===== src/rtl/disp_source_sched_if.sv =====
// Source/display bundle for disp_source_sched: raw buttons, four candidate
// values with valid flags in; selected value, index, mode and blank out.
interface disp_source_sched_if;
  logic       btnNext;
  logic       btnMode;
  logic [5:0] src0;
  logic [5:0] src1;
  logic [5:0] src2;
  logic [5:0] src3;
  logic [3:0] srcValid;
  logic [5:0] sixBit;
  logic [1:0] srcSel;
  logic       autoMode;
  logic       blank;

  modport master (
    output btnNext, btnMode, src0, src1, src2, src3, srcValid,
    input  sixBit, srcSel, autoMode, blank
  );

  modport slave (
    input  btnNext, btnMode, src0, src1, src2, src3, srcValid,
    output sixBit, srcSel, autoMode, blank
  );
endinterface


===== src/rtl/disp_source_sched.sv =====
// Shares one 6-bit display path between four sources, stepped by a debounced
// button (MANUAL) or a dwell timer (AUTO). Define DISP_SNAPSHOT_EN to freeze
// the shown value while the selection is stable.
//
// state  | meaning
// MANUAL | selection moves only on a next press or an invalid current source
// AUTO   | selection also rotates every DWELL_CYCLES clocks
module disp_source_sched #(
  parameter int DEBOUNCE_CYCLES = 500000,
  parameter int DWELL_CYCLES    = 100000000
) (
  input logic            clock,
  input logic            rst,
  disp_source_sched_if.slave bus
);
  localparam int DB_W = (DEBOUNCE_CYCLES > 1) ? $clog2(DEBOUNCE_CYCLES) : 1;
  localparam int DW_W = (DWELL_CYCLES > 1) ? $clog2(DWELL_CYCLES) : 1;
  localparam logic [DB_W-1:0] DB_LAST = DB_W'(DEBOUNCE_CYCLES - 1);
  localparam logic [DW_W-1:0] DW_LAST = DW_W'(DWELL_CYCLES - 1);

  typedef enum logic {MANUAL, AUTO} state_t;

  logic [1:0]      btn_raw, sync1, sync2, deb, press;
  logic [DB_W-1:0] db_cnt [2];
  logic            next_p, mode_p;

  assign btn_raw = {bus.btnMode, bus.btnNext};
  assign next_p  = press[0];
  assign mode_p  = press[1];

  // Bit 0 = next button, bit 1 = mode button; pulse only on accepted 0->1.
  always_ff @(posedge clock or posedge rst) begin
    if (rst) begin
      sync1     <= '0;
      sync2     <= '0;
      deb       <= '0;
      press     <= '0;
      db_cnt[0] <= '0;
      db_cnt[1] <= '0;
    end else begin
      sync1 <= btn_raw;
      sync2 <= sync1;
      for (int i = 0; i < 2; i++) begin
        press[i] <= 1'b0;
        if (sync2[i] == deb[i]) begin
          db_cnt[i] <= '0;
        end else if (db_cnt[i] == DB_LAST) begin
          db_cnt[i] <= '0;
          deb[i]    <= sync2[i];
          press[i]  <= sync2[i];
        end else begin
          db_cnt[i] <= db_cnt[i] + DB_W'(1);
        end
      end
    end
  end

  state_t          state;
  logic [DW_W-1:0] dwell;
  logic [1:0]      sel_q;
  logic [5:0]      six_q;
  logic            auto_q, blank_q;

  logic [7:0] dbl;
  logic [3:0] rot;
  logic [1:0] step, next_sel;
  logic [5:0] sel_val;
  logic       none_valid, hold, dwell_hit, advance;

  // Rotate the valid mask so bit 0 is the slot after the current one, then
  // take the lowest set bit; an all-but-current-invalid mask lands on step 3.
  always_comb begin
    dbl      = {bus.srcValid, bus.srcValid} >> ({1'b0, sel_q} + 3'd1);
    rot      = dbl[3:0];
    step     = 2'd3;
    if (rot[0])      step = 2'd0;
    else if (rot[1]) step = 2'd1;
    else if (rot[2]) step = 2'd2;
    next_sel = sel_q + 2'd1 + step;

    case (sel_q)
      2'd0:    sel_val = bus.src0;
      2'd1:    sel_val = bus.src1;
      2'd2:    sel_val = bus.src2;
      default: sel_val = bus.src3;
    endcase

    none_valid = (bus.srcValid == 4'd0);
    hold       = none_valid | blank_q;
    dwell_hit  = (state == AUTO) && (dwell == DW_LAST);
    advance    = !hold && (next_p || dwell_hit || !bus.srcValid[sel_q]);
  end

  always_ff @(posedge clock or posedge rst) begin
    if (rst) begin
      state  <= MANUAL;
      auto_q <= 1'b0;
      dwell  <= '0;
      sel_q  <= '0;
    end else begin
      if (advance) sel_q <= next_sel;
      if (mode_p) begin
        state  <= (state == MANUAL) ? AUTO : MANUAL;
        auto_q <= (state == MANUAL);
        dwell  <= '0;
      end else if (state == AUTO && !hold) begin
        if (next_p || dwell_hit) dwell <= '0;
        else                     dwell <= dwell + DW_W'(1);
      end
    end
  end

`ifdef DISP_SNAPSHOT_EN
  logic moved;
`endif

  always_ff @(posedge clock or posedge rst) begin
    if (rst) begin
      six_q   <= '0;
      blank_q <= 1'b1;
`ifdef DISP_SNAPSHOT_EN
      moved   <= 1'b0;
`endif
    end else begin
      blank_q <= none_valid;
`ifdef DISP_SNAPSHOT_EN
      moved <= advance && (next_sel != sel_q);
      if (none_valid)            six_q <= '0;
      else if (moved || blank_q) six_q <= sel_val;
`else
      six_q <= none_valid ? 6'd0 : sel_val;
`endif
    end
  end

  assign bus.sixBit   = six_q;
  assign bus.srcSel   = sel_q;
  assign bus.autoMode = auto_q;
  assign bus.blank    = blank_q;
endmodule

===== src/flat_wrapper.sv =====
// flat-port wrapper written by rule: the top's interface ports become plain ports
module disp_source_sched_flat 
#(
  parameter int DEBOUNCE_CYCLES = 500000,
  parameter int DWELL_CYCLES    = 100000000
)
  (clock, rst, bus_btnNext, bus_btnMode, bus_src0, bus_src1, bus_src2, bus_src3, bus_srcValid, bus_sixBit, bus_srcSel, bus_autoMode, bus_blank);
  disp_source_sched_if bus_i ();
  input logic clock;
  input logic rst;
  input wire logic [$bits(bus_i.btnNext)-1:0] bus_btnNext;
  input wire logic [$bits(bus_i.btnMode)-1:0] bus_btnMode;
  input wire logic [$bits(bus_i.src0)-1:0] bus_src0;
  input wire logic [$bits(bus_i.src1)-1:0] bus_src1;
  input wire logic [$bits(bus_i.src2)-1:0] bus_src2;
  input wire logic [$bits(bus_i.src3)-1:0] bus_src3;
  input wire logic [$bits(bus_i.srcValid)-1:0] bus_srcValid;
  output wire logic [$bits(bus_i.sixBit)-1:0] bus_sixBit;
  output wire logic [$bits(bus_i.srcSel)-1:0] bus_srcSel;
  output wire logic [$bits(bus_i.autoMode)-1:0] bus_autoMode;
  output wire logic [$bits(bus_i.blank)-1:0] bus_blank;
  assign bus_i.btnNext = bus_btnNext;
  assign bus_i.btnMode = bus_btnMode;
  assign bus_i.src0 = bus_src0;
  assign bus_i.src1 = bus_src1;
  assign bus_i.src2 = bus_src2;
  assign bus_i.src3 = bus_src3;
  assign bus_i.srcValid = bus_srcValid;
  assign bus_sixBit = bus_i.sixBit;
  assign bus_srcSel = bus_i.srcSel;
  assign bus_autoMode = bus_i.autoMode;
  assign bus_blank = bus_i.blank;
  disp_source_sched #(.DEBOUNCE_CYCLES(DEBOUNCE_CYCLES), .DWELL_CYCLES(DWELL_CYCLES)) u_core (.clock(clock), .rst(rst), .bus(bus_i));
endmodule

===== config.mk =====
export PLATFORM = ihp-sg13g2
export DESIGN_NAME = disp_source_sched_flat
export DESIGN_NICKNAME = d
export VERILOG_FILES = /design/src/rtl/disp_source_sched_if.sv /design/src/rtl/disp_source_sched.sv /design/src/flat_wrapper.sv
export SDC_FILE = /design/constraint.sdc
export NUM_CORES = 1
export LEC_CHECK = 0
export BUFFER_PORTS_ARGS = -buffer_cell sg13g2_buf_2
export CELL_PAD_IN_SITES_DETAIL_PLACEMENT = 0
export CELL_PAD_IN_SITES_GLOBAL_PLACEMENT = 1
export CORE_MARGIN = 24
export CORE_UTILIZATION = 40
export DETAILED_ROUTE_END_ITERATION = 7
export GPL_TIMING_DRIVEN = 0
export PLACE_DENSITY = 0.8
export SLEW_MARGIN = 5
export SYNTH_ARGS = -nofsm -noshare
export SYNTH_HDL_FRONTEND = slang
export SYNTH_SLANG_ARGS = --single-unit

===== constraint.sdc =====
create_clock -name clock -period 3.47 [get_ports clock]
set_clock_uncertainty 0.2 [all_clocks]
set_input_delay 0.5205 -clock clock [delete_from_list [all_inputs] [get_ports clock]]
set_output_delay 0.5205 -clock clock [all_outputs]
set_load 0.1 [all_outputs]

==> After elaboration in Yosys (flattened, before gate mapping) <==
Cells that the tools add are included.
{ "totals": {"ff_bits": 84, "input_bits": 32} }
{ "op_classes": {"muxes": 19, "shift": 1, "eq_ne": 7, "n_bitwise": 4, "n_addsub": 6, "n_lt_le_gt_ge": 1, "reduce_logical": 12} }
{ "op_table": {"columns": ["op", "count"], "rows": [
  ["$mux W27", 3],
  ["$mux W19", 4],
  ["$add A19 B1 Y19 const B", 2],
  ["$eq A19 B19 Y1 const B", 2],
  ["$add A27 B1 Y27 const B", 1],
  ["$eq A27 B27 Y1 const B", 1],
  ["$pmux W6 S3", 1],
  ["$shr A8 B3 Y3", 1],
  ["$mux W1", 7],
  ["$mux W6", 1],
  ["$logic_not A4 Y1", 1],
  ["$mux W2", 2],
  ["$reduce_and A2 Y1", 2],
  ["$add A2 B1 Y3 const B", 1],
  ["$logic_and A1 B1 Y1", 3],
  ["$lt A2 B3 Y1 const B", 1],
  ["$not A1 Y1", 3],
  ["$add A2 B1 Y2 const B", 1],
  ["$add A2 B2 Y2", 1],
  ["$bmux W1 S2", 1],
  ["$eq A1 B1 Y1", 2],
  ["$eq A2 B1 Y1 const B", 1],
  ["$eq A2 B2 Y1 const B", 1],
  ["$logic_not A1 Y1", 2],
  ["4 further kinds", 5]
]} }

==> Longest topological paths before layout <==
Gate-level depths: netlist (run 1).
{ "logic_depth": {"depth_word": 6, "ltp_mapped": 9} }

==> Worst setup path before layout (run 1) <==
OpenSTA, ideal clock, no wires.
{ "synth_timing": {"path_kind": "input to register", "startpoint": "in bus_srcValid[3]", "endpoint": "reg u_core.dwell[10]", "cell_stages": 7, "n_path_buf": 3, "required_time_ns": 3.143, "arrival_ns": 1.343, "path_slack_ns": 1.801, "cell_sequence": "buf_1 > or4_1 > and3_1 > buf_1 > buf_1 > nand4_1 > a22oi_1"} }
{ "synth_via": {"elab_chain_cells": 5} }
{ "synth_rtl": {"columns": ["element", "line_no", "rtl"], "rows": [
  ["from (decl)", "flat_wrapper.sv:17", "input wire logic [$bits(bus_i.srcValid)-1:0] bus_srcValid;"],
  ["$logic_not A4 Y1", "disp_source_sched.sv:88", "none_valid = (bus.srcValid == 4'd0);"],
  ["$or A1 B1 Y1", "disp_source_sched.sv:89", "hold = none_valid | blank_q;"],
  ["$logic_not A1 Y1", "disp_source_sched.sv:106", "end else if (state == AUTO && !hold) begin"],
  ["$logic_and A1 B1 Y1", "disp_source_sched.sv:106", null],
  ["$reduce_bool A2 Y1 (no source line)", null, null],
  ["to (signal assigned)", "disp_source_sched.sv:108", "else dwell <= dwell + DW_W'(1);"],
  ["to (decl)", "disp_source_sched.sv:59", "logic [DW_W-1:0] dwell;"]
]} }
Every way passes these cells.
A chain may end at the register's enable or synchronous reset.

==> Worst setup path in the final report (run 1) <==
{ "layout_timing": {"startpoint": "in bus_srcValid[3]", "endpoint": "reg u_core.dwell[5]"} }
Same word-level chain as after synthesis.

==> Implementation_results.wiki, run 1 <==
{| class="wikitable"
! Metric !! Value
|-
| Area share of the largest cell type after synthesis || 49.9%
|-
| Power density of the placed cells || 293 nW/um^2
|-
| Minimum period implied by the final worst setup slack || 2.02 ns
|-
| Proportion of layout cells with a drive suffix above 1 || 13.6%
|-
| Area grow syn2layout || 17.5%
|-
| Total CTS buffers || 17
|-
| Library cell with the largest summed area after synthesis || dfrbpq_1
|-
| Hold/Removal Path Class || reg -> reg
|-
| Number of antenna violations at the first check in global routing || 0
|-
| Number of inserted diodes || 0
|-
| Antenna-violating nets left || 0
|-
| Area of the die || 36,400 um^2
|-
| Core Box Area || 19,900 um^2
|-
| Worst endpoint required time || 3.43 ns
|-
| Unrepaired setup endpoints after global routing || no
|-
| Total chip power || 2810 uW
|-
| Number of buffers between clock root and the deepest sink || 2
|-
| Final #Nets || 604
|-
| Top-level port count || 42
|-
| Detail Route Metal3 WL || 5.69 mm
|-
| Total half-perimeter wirelength after legalization and detailed placement || 11.1 mm
|-
| Outcome || complete, but fails checks
|-
| Worst hold slack across all endpoints || -0.00298 ns
|-
| Critical path arrival || 1.98 ns
|-
| CTS Root Cell || buf_8
|-
| Metal2 wire length || 8.41 mm
|-
| Largest vdd supply drop || 2.10 mV
|-
| Final instance area || 9570 um^2
|-
| Final-report hold violation count || 1
|-
| Max-slew headroom at the worst pin || 83.8%
|-
| Initial drt markers || 210
|-
| Via density per instance || 6.40
|-
| Metal4 layer wire length in the routed design || 758 um
|-
| Sum Neg Setup Slack || 0 ns
|-
| Clock tree from TritonCTS || done
|-
| Pin count of the biggest net entering global routing || 17
|-
| Most numerous cell types in the synthesized netlist || dfrbpq_1 (83), nor2_1 (70), nand3_1 (39)
|-
| Clock Sink Count || 83
|-
| Yosys warning total || 1
|-
| DP Worst Slack || 1.14 ns
|-
| Weighted congestion reported at the end of routability-driven placement || 0.458
|-
| Endpoint kind of the worst setup timing path || flop
|-
| Number of setup buffers added after CTS || 0
|-
| H-tree depth || 4
|-
| Number of global-route vias before repair || 3,750
|-
| Post-synthesis average cell area || 16.9 um^2
|-
| Synthesized area || 8140 um^2
|-
| Cell count after synthesis || 481
|-
| Most frequently used flop master after synthesis || dfrbpq_1
|-
| Std cell rows || 37
|-
| Top post-synthesis cells by area || dfrbpq_1 (50%), nor2_1 (6.2%), nand4_1 (4.8%)
|-
| Insertion delay of the later-clocked pin in the worst-skew pair || 0.30 ns
|-
| Least-Margin Pin Slew || 0.406 ns
|-
| Fin. max-slew vios || 0
|-
| Wire length of the first global-routing pass || 24.0 mm
|-
| Count of unique library cells instantiated by Yosys || 31
|-
| Fmax achieved || 0.494 GHz
|-
| Critical Path Start Type || input port
|-
| Number of I/O port buffers || 40
|-
| Count leader, synth || dfrbpq_1
|-
| Die X || 191 um
|-
| Number of storage elements in the synthesis netlist || 83
|-
| Reported leakage power || 0.698 uW
|-
| Maximum capacitance violations || 0
|-
| Violated checks || negative hold slack, max-fanout violations
|-
| Final critical-path share of the clock period || 58.4%
|-
| DR vias || 3,732
|-
| Wirelength, routed || 14.9 mm
|-
| Gr ovfl total || 0
|-
| Mean routed wirelength per cell || 25.6 um
|-
| Max-fanout violation count || 1
|-
| Gr usage total || 5.66%
|-
| First-pass DRT Iterations || 4
|-
| Number of well taps || 0
|-
| Classification of the worst setup path || in -> reg
|-
| Die boundary height || 191 um
|-
| Total nets after synthesis || 513
|-
| Share of the yosys chip area belonging to registers || 49.9%
|-
| Cell Area, Placed || 8730 um^2
|-
| Max Fanout on Critical Path || 8
|-
| Min setup slack post-route || 1.45 ns
|-
| Setup violation total in the final timing report || 0
|-
| DRC Markers || 0
|-
| CTS clock-pin slew for the worst setup and hold paths || 0.03 ns
|-
| Initial core utilization || 40.8%
|}
final cells by class:
class | count | area, um^2
fillers | 1171 | 10400
flip-flops and latches | 83 | 4070
multi-input cells | 334 | 3550
clock buffers | 17 | 749
repair buffers | 72 | 604
plain buffers | 35 | 363
inverters | 29 | 158
clock inverters | 13 | 70.8
cell families after synthesis:
group           count (synthesis)  share of synthesized area (%)
compound gates                 40                           4.94
xor+xnor                       41                           7.31
buf+inv                        64                           6.40
flops                          83                           49.9
mux                             9                           3.72
simple gates                  244                           27.7
worst max-delay path: stages:
cell     delay (ns)
buf_1          0.11
or4_1          0.22
buf_2          0.10
buf_1          0.14
a21oi_1        0.10
buf_2          0.10
buf_1          0.18
buf_2          0.15
buf_1          0.19
o21ai_1        0.11
o21ai_1        0.05
metal layers:
metal	track usage (%)	up-vias	part of all wire (%)
Metal5	0	-	0.31
Metal2	15.0	1688	56
Metal3	8.20	106	38
Metal1	-	1932	-
Metal4	0.245	6	5.1
placed cells by master (no fill, tap or decap), types with 3 or more instances in the layout:
cell / Yosys / layout
dfrbpq_1: 83 / 83
nor2_1: 70 / 70
buf_2: 12 / 52
buf_1: 16 / 47
inv_1: 29 / 42
nand3_1: 39 / 39
nand4_1: 36 / 36
nand2_1: 29 / 29
xnor2_1: 21 / 21
xor2_1: 20 / 20
o21ai_1: 16 / 16
buf_16: 0 / 16
and2_1: 15 / 15
a22oi_1: 12 / 12
nand3b_1: 10 / 10
nor4_1: 8 / 8
nor3_1: 8 / 8
a21oi_1: 8 / 8
mux4_1: 7 / 7
and4_1: 6 / 6
nand2b_1: 6 / 6
buf_8: 4 / 5
and3_1: 4 / 4
nor2b_1: 4 / 4
buf_4: 3 / 3
nor4_2: 3 / 3
stage by stage:
stage / std cells / utilization [%]
2_1_floorplan: 481 / -
3_3_place_gp: 521 / 42.7
3_5_place_dp: 552 / 43.8
4_1_cts: 583 / 48.0
5_1_grt: 583 / 48.0
6_report: 583 / 48.0
sequential cells by signal, summed over array words and instances (netlist names):
name                 flops
u_core.bus.sixBit        6
u_core.db_cnt           38
u_core.bus.srcSel        2
u_core.deb               2
u_core.dwell            27
u_core.bus.blank         1
u_core.sync2             2
u_core.bus.autoMode      1
u_core.sync1             2
u_core.press             2
final timing paths:
kind                                 start                    to  slack [ns]  cells after the start
setup / recovery           bus_srcValid[3]       u_core.dwell[5]        1.45                     11
setup reg to reg           u_core.dwell[1]      u_core.dwell[14]        1.63                      9
hold / removal             u_core.sync1[0]       u_core.sync2[0]      -0.003                      0
min in group asynchronous              rst      u_core.dwell[15]        0.41                      3
hold reg to reg            u_core.sync1[0]       u_core.sync2[0]      -0.003                      0
max in group asynchronous              rst  u_core.bus.sixBit[5]        2.08                      5
where the power goes:
part | internal [uW] | switching, uW | total, uW
clock | 700 | 321 | 1020
combinational | 162 | 268 | 430
sequential | 1340 | 14.7 | 1350
total | 2200 | 603 | 2810
repair_timing:
item	in CTS	in global routing
hold buffers	1	0
gates resized for setup	0	0
setup endpoints to repair	0	0
endpoints found under the hold margin	1	0
(Power assumes the default switching activity.)
==> inputs of run 2 (changes only) <==
Settings changed: ABC_AREA from default to 1, PLACE_DENSITY 0.8 to 0.81.
Clock period 3.47 ns to 2 ns, I/O delays scaled along.
==> Implementation_results.wiki, run 2 <==
{| class="wikitable"
! Metric !! Value
|-
| Outcome || complete, but fails checks
|-
| Violated checks || max-fanout violations
|-
| Antenna-violating nets left || 0
|-
| Wire length of the first global-routing pass || 21.1 mm
|-
| Post-synthesis average cell area || 15.5 um^2
|-
| H-tree depth || 4
|-
| CTS clock-pin slew for the worst setup and hold paths || 0.03 ns
|-
| Clock tree from TritonCTS || done
|-
| Classification of the worst setup path || reg -> reg
|-
| Pin count of the biggest net entering global routing || 17
|-
| Endpoint kind of the worst setup timing path || flop
|-
| Insertion delay of the later-clocked pin in the worst-skew pair || 0.33 ns
|-
| Wirelength, routed || 13.1 mm
|-
| CP Cell Sequence || nand2_2 -> nor3_2 -> nand4_1 -> nor3_2 -> nand4_1 -> nor3_2 -> nand4_1 -> buf_4 -> inv_4 -> nand3_1 -> o21ai_1 -> a21oi_1
|-
| Critical Path Start Type || flop
|-
| Gr ovfl total || 0
|-
| DRC Markers || 0
|-
| Least-Margin Pin Slew || 0.342 ns
|-
| Final critical-path share of the clock period || 95.5%
|-
| CTS Root Cell || buf_4
|-
| Largest register by flop count || u_core.db_cnt
|-
| Flip-flop count of the largest register after layout || 38
|-
| Gr usage total || 5.43%
|-
| Largest vdd supply drop || 6.17 mV
|-
| Number of antenna violations at the first check in global routing || 0
|-
| Number of inserted diodes || 0
|-
| Initial core utilization || 41.0%
|-
| Cell count after synthesis || 472
|-
| Most numerous cell types in the synthesized netlist || dfrbpq_1 (83), inv_1 (73), nor2_1 (69)
|-
| Fmax achieved || 0.524 GHz
|-
| Mean routed wirelength per cell || 21.1 um
|-
| Proportion of layout cells with a drive suffix above 1 || 18.1%
|-
| Most frequently used flop master after synthesis || dfrbpq_1
|-
| Worst-path cell with the longest stage delay || dfrbpq_2
|-
| Total chip power || 4230 uW
|-
| DR vias || 3,472
|-
| Switching power as a share of total power || 23.3%
|-
| Core Box Area || 17,800 um^2
|-
| Weighted congestion reported at the end of routability-driven placement || 0.480
|-
| Share of the yosys chip area belonging to registers || 55.5%
|-
| First-pass DRT Iterations || 4
|-
| Clock power share || 25.1%
|-
| Layout Utilization || 50.2%
|-
| Worst endpoint required time || 2.01 ns
|-
| Library cell with the largest summed area after synthesis || dfrbpq_1
|-
| Combinational share of power || 18.3%
|-
| Peak per-stage delay on the critical path || 0.20 ns
|-
| Number of storage elements in the synthesis netlist || 83
|-
| Buffering stage count on the worst path with inverters included || 2
|-
| Number of I/O port buffers || 41
|-
| Number of well taps || 0
|-
| Area share of the largest cell type after synthesis || 55.5%
|-
| Fin. max-slew vios || 0
|-
| Power density of the placed cells || 472 nW/um^2
|-
| Die boundary height || 183 um
|-
| Hold/Removal Path Class || reg -> reg
|-
| Internal Dissipation || 3250 uW
|-
| Reported leakage power || 0.602 uW
|-
| Max-fanout violation count || 1
|-
| Max-slew headroom at the worst pin || 86.4%
|-
| Max Fanout on Critical Path || 7
|-
| Most common cell after layout, fill and taps aside || inv_1
|-
| Setup violation total in the final timing report || 0
|-
| Critical path arrival || 1.92 ns
|-
| Final #Nets || 640
|-
| Via density per instance || 5.61
|-
| Count of unique library cells instantiated by Yosys || 29
|-
| Maximum capacitance violations || 0
|-
| Std cell rows || 35
|-
| Unrepaired setup endpoints after global routing || yes
|-
| Number of buffers between clock root and the deepest sink || 2
|-
| Number of global-route vias before repair || 3,432
|-
| Switching power || 987 uW
|-
| Most used cells in the layout excluding fill and tap cells || inv_1 (85), dfrbpq_1 (77), nor2_1 (68), buf_1 (66), nand2_1 (47)
|-
| Total CTS buffers || 17
|-
| Final-report hold violation count || 0
|-
| Seq pwr share || 56.6%
|-
| Synthesized area || 7320 um^2
|-
| Yosys warning total || 1
|-
| Total half-perimeter wirelength after legalization and detailed placement || 9.46 mm
|-
| Die X || 183 um
|-
| Largest delay share family, worst path || simple AND/OR/NAND/NOR gates
|-
| Initial drt markers || 199
|-
| Top post-synthesis cells by area || dfrbpq_1 (56%), nor2_1 (6.8%), nand2_1 (5.8%)
|-
| Area of the die || 33,600 um^2
|-
| Clock Sink Count || 83
|-
| Total nets after synthesis || 504
|-
| Top-level port count || 42
|-
| Count leader, synth || dfrbpq_1
|-
| Minimum period implied by the final worst setup slack || 1.91 ns
|-
| Area grow syn2layout || 22.4%
|-
| Register-to-register path setup slack || 0.09 ns
|}
[run 2: cell types whose count changed in the layout (fill, tap and decap cells not counted), sizes merged, moves of 9 or more]
cell | before | now
nand2 | 29 | 63
xor2 | 20 | 2
o21ai | 16 | 30
dlygate4sd3 | 1 | 15
and2 | 15 | 3
nand3b | 10 | 1
nand3 | 39 | 17
inv | 42 | 88
xnor2 | 21 | 5
nand4 | 36 | 9
nor3 | 8 | 46
[run 2: kinds of logic after synthesis]
family | synth area share, %
simple gates | 27.9
flops | 55.5
xor+xnor | 1.39
mux | 0.495
buf+inv | 6.56
compound gates | 8.10
[run 2: timing repair]
item / in CTS / in global routing
hold buffers: 13 / 2
gates resized for setup: 11 / 19
pin swaps: 6 / 14
endpoints found under the hold margin: 8 / 2
setup endpoints to repair: 17 / 32
setup buffers: 13 / 26
[run 2: final timing paths]
kind / from / to / cells past startpoint
worst max-delay path: u_core.dwell[0] / u_core.dwell[23] / 12
worst min-delay path: u_core.sync1[0] / u_core.sync2[0] / 0
worst max register to register: u_core.dwell[0] / u_core.dwell[23] / 12
worst min register to register: u_core.sync1[0] / u_core.sync2[0] / 0
max in group asynchronous: rst / u_core.dwell[6] / 5
min in group asynchronous: rst / u_core.dwell[3] / 3
[run 2: power by group through the flow]
stage	sequential [uW]	combinational [uW]	clock (uW)
final	2390	775	1060
after global routing	2400	845	1160
after CTS	2390	772	1090
after detailed placement	2420	685	0
after global placement	2420	660	0
after floorplan	2680	250	0
[run 2: cell type report]
type                            instances  area [um^2]
Fill cell                            1017         8880
Clock inverter                         13         70.8
Sequential cell                        83         4080
Buffer                                  8         65.3
Timing Repair Buffer                  117         1060
Inverter                               75          417
Multi-Input combinational cell        306         2880
Clock buffer                           17          392
[run 2: metal layers]
| metal | GRT usage [%] | vias to the layer above | routed length, um |
|---|---|---|---|
| Metal5 | 0 | - | 12 |
| Metal4 | 0 | 2 | 256 |
| Metal3 | 7.56 | 52 | 4940 |
| Metal2 | 15.0 | 1524 | 7860 |
| Metal1 | - | 1894 | - |
[run 2: stage by stage]
step	hold slack, ns	setup TNS (ns)	worst slack (ns)	cells	cell area (um^2)
2_1_floorplan	-0.0164	0	0.0643	472	7330
3_3_place_gp	-0.0143	-2.55	-0.208	513	7700
3_5_place_dp	-0.0158	-4.26	-0.287	535	7860
4_1_cts	0.00263	0	0.00297	591	8670
5_1_grt	0.00347	-0.281	-0.0647	619	8960
6_report	0.00348	0	0.0907	619	8960
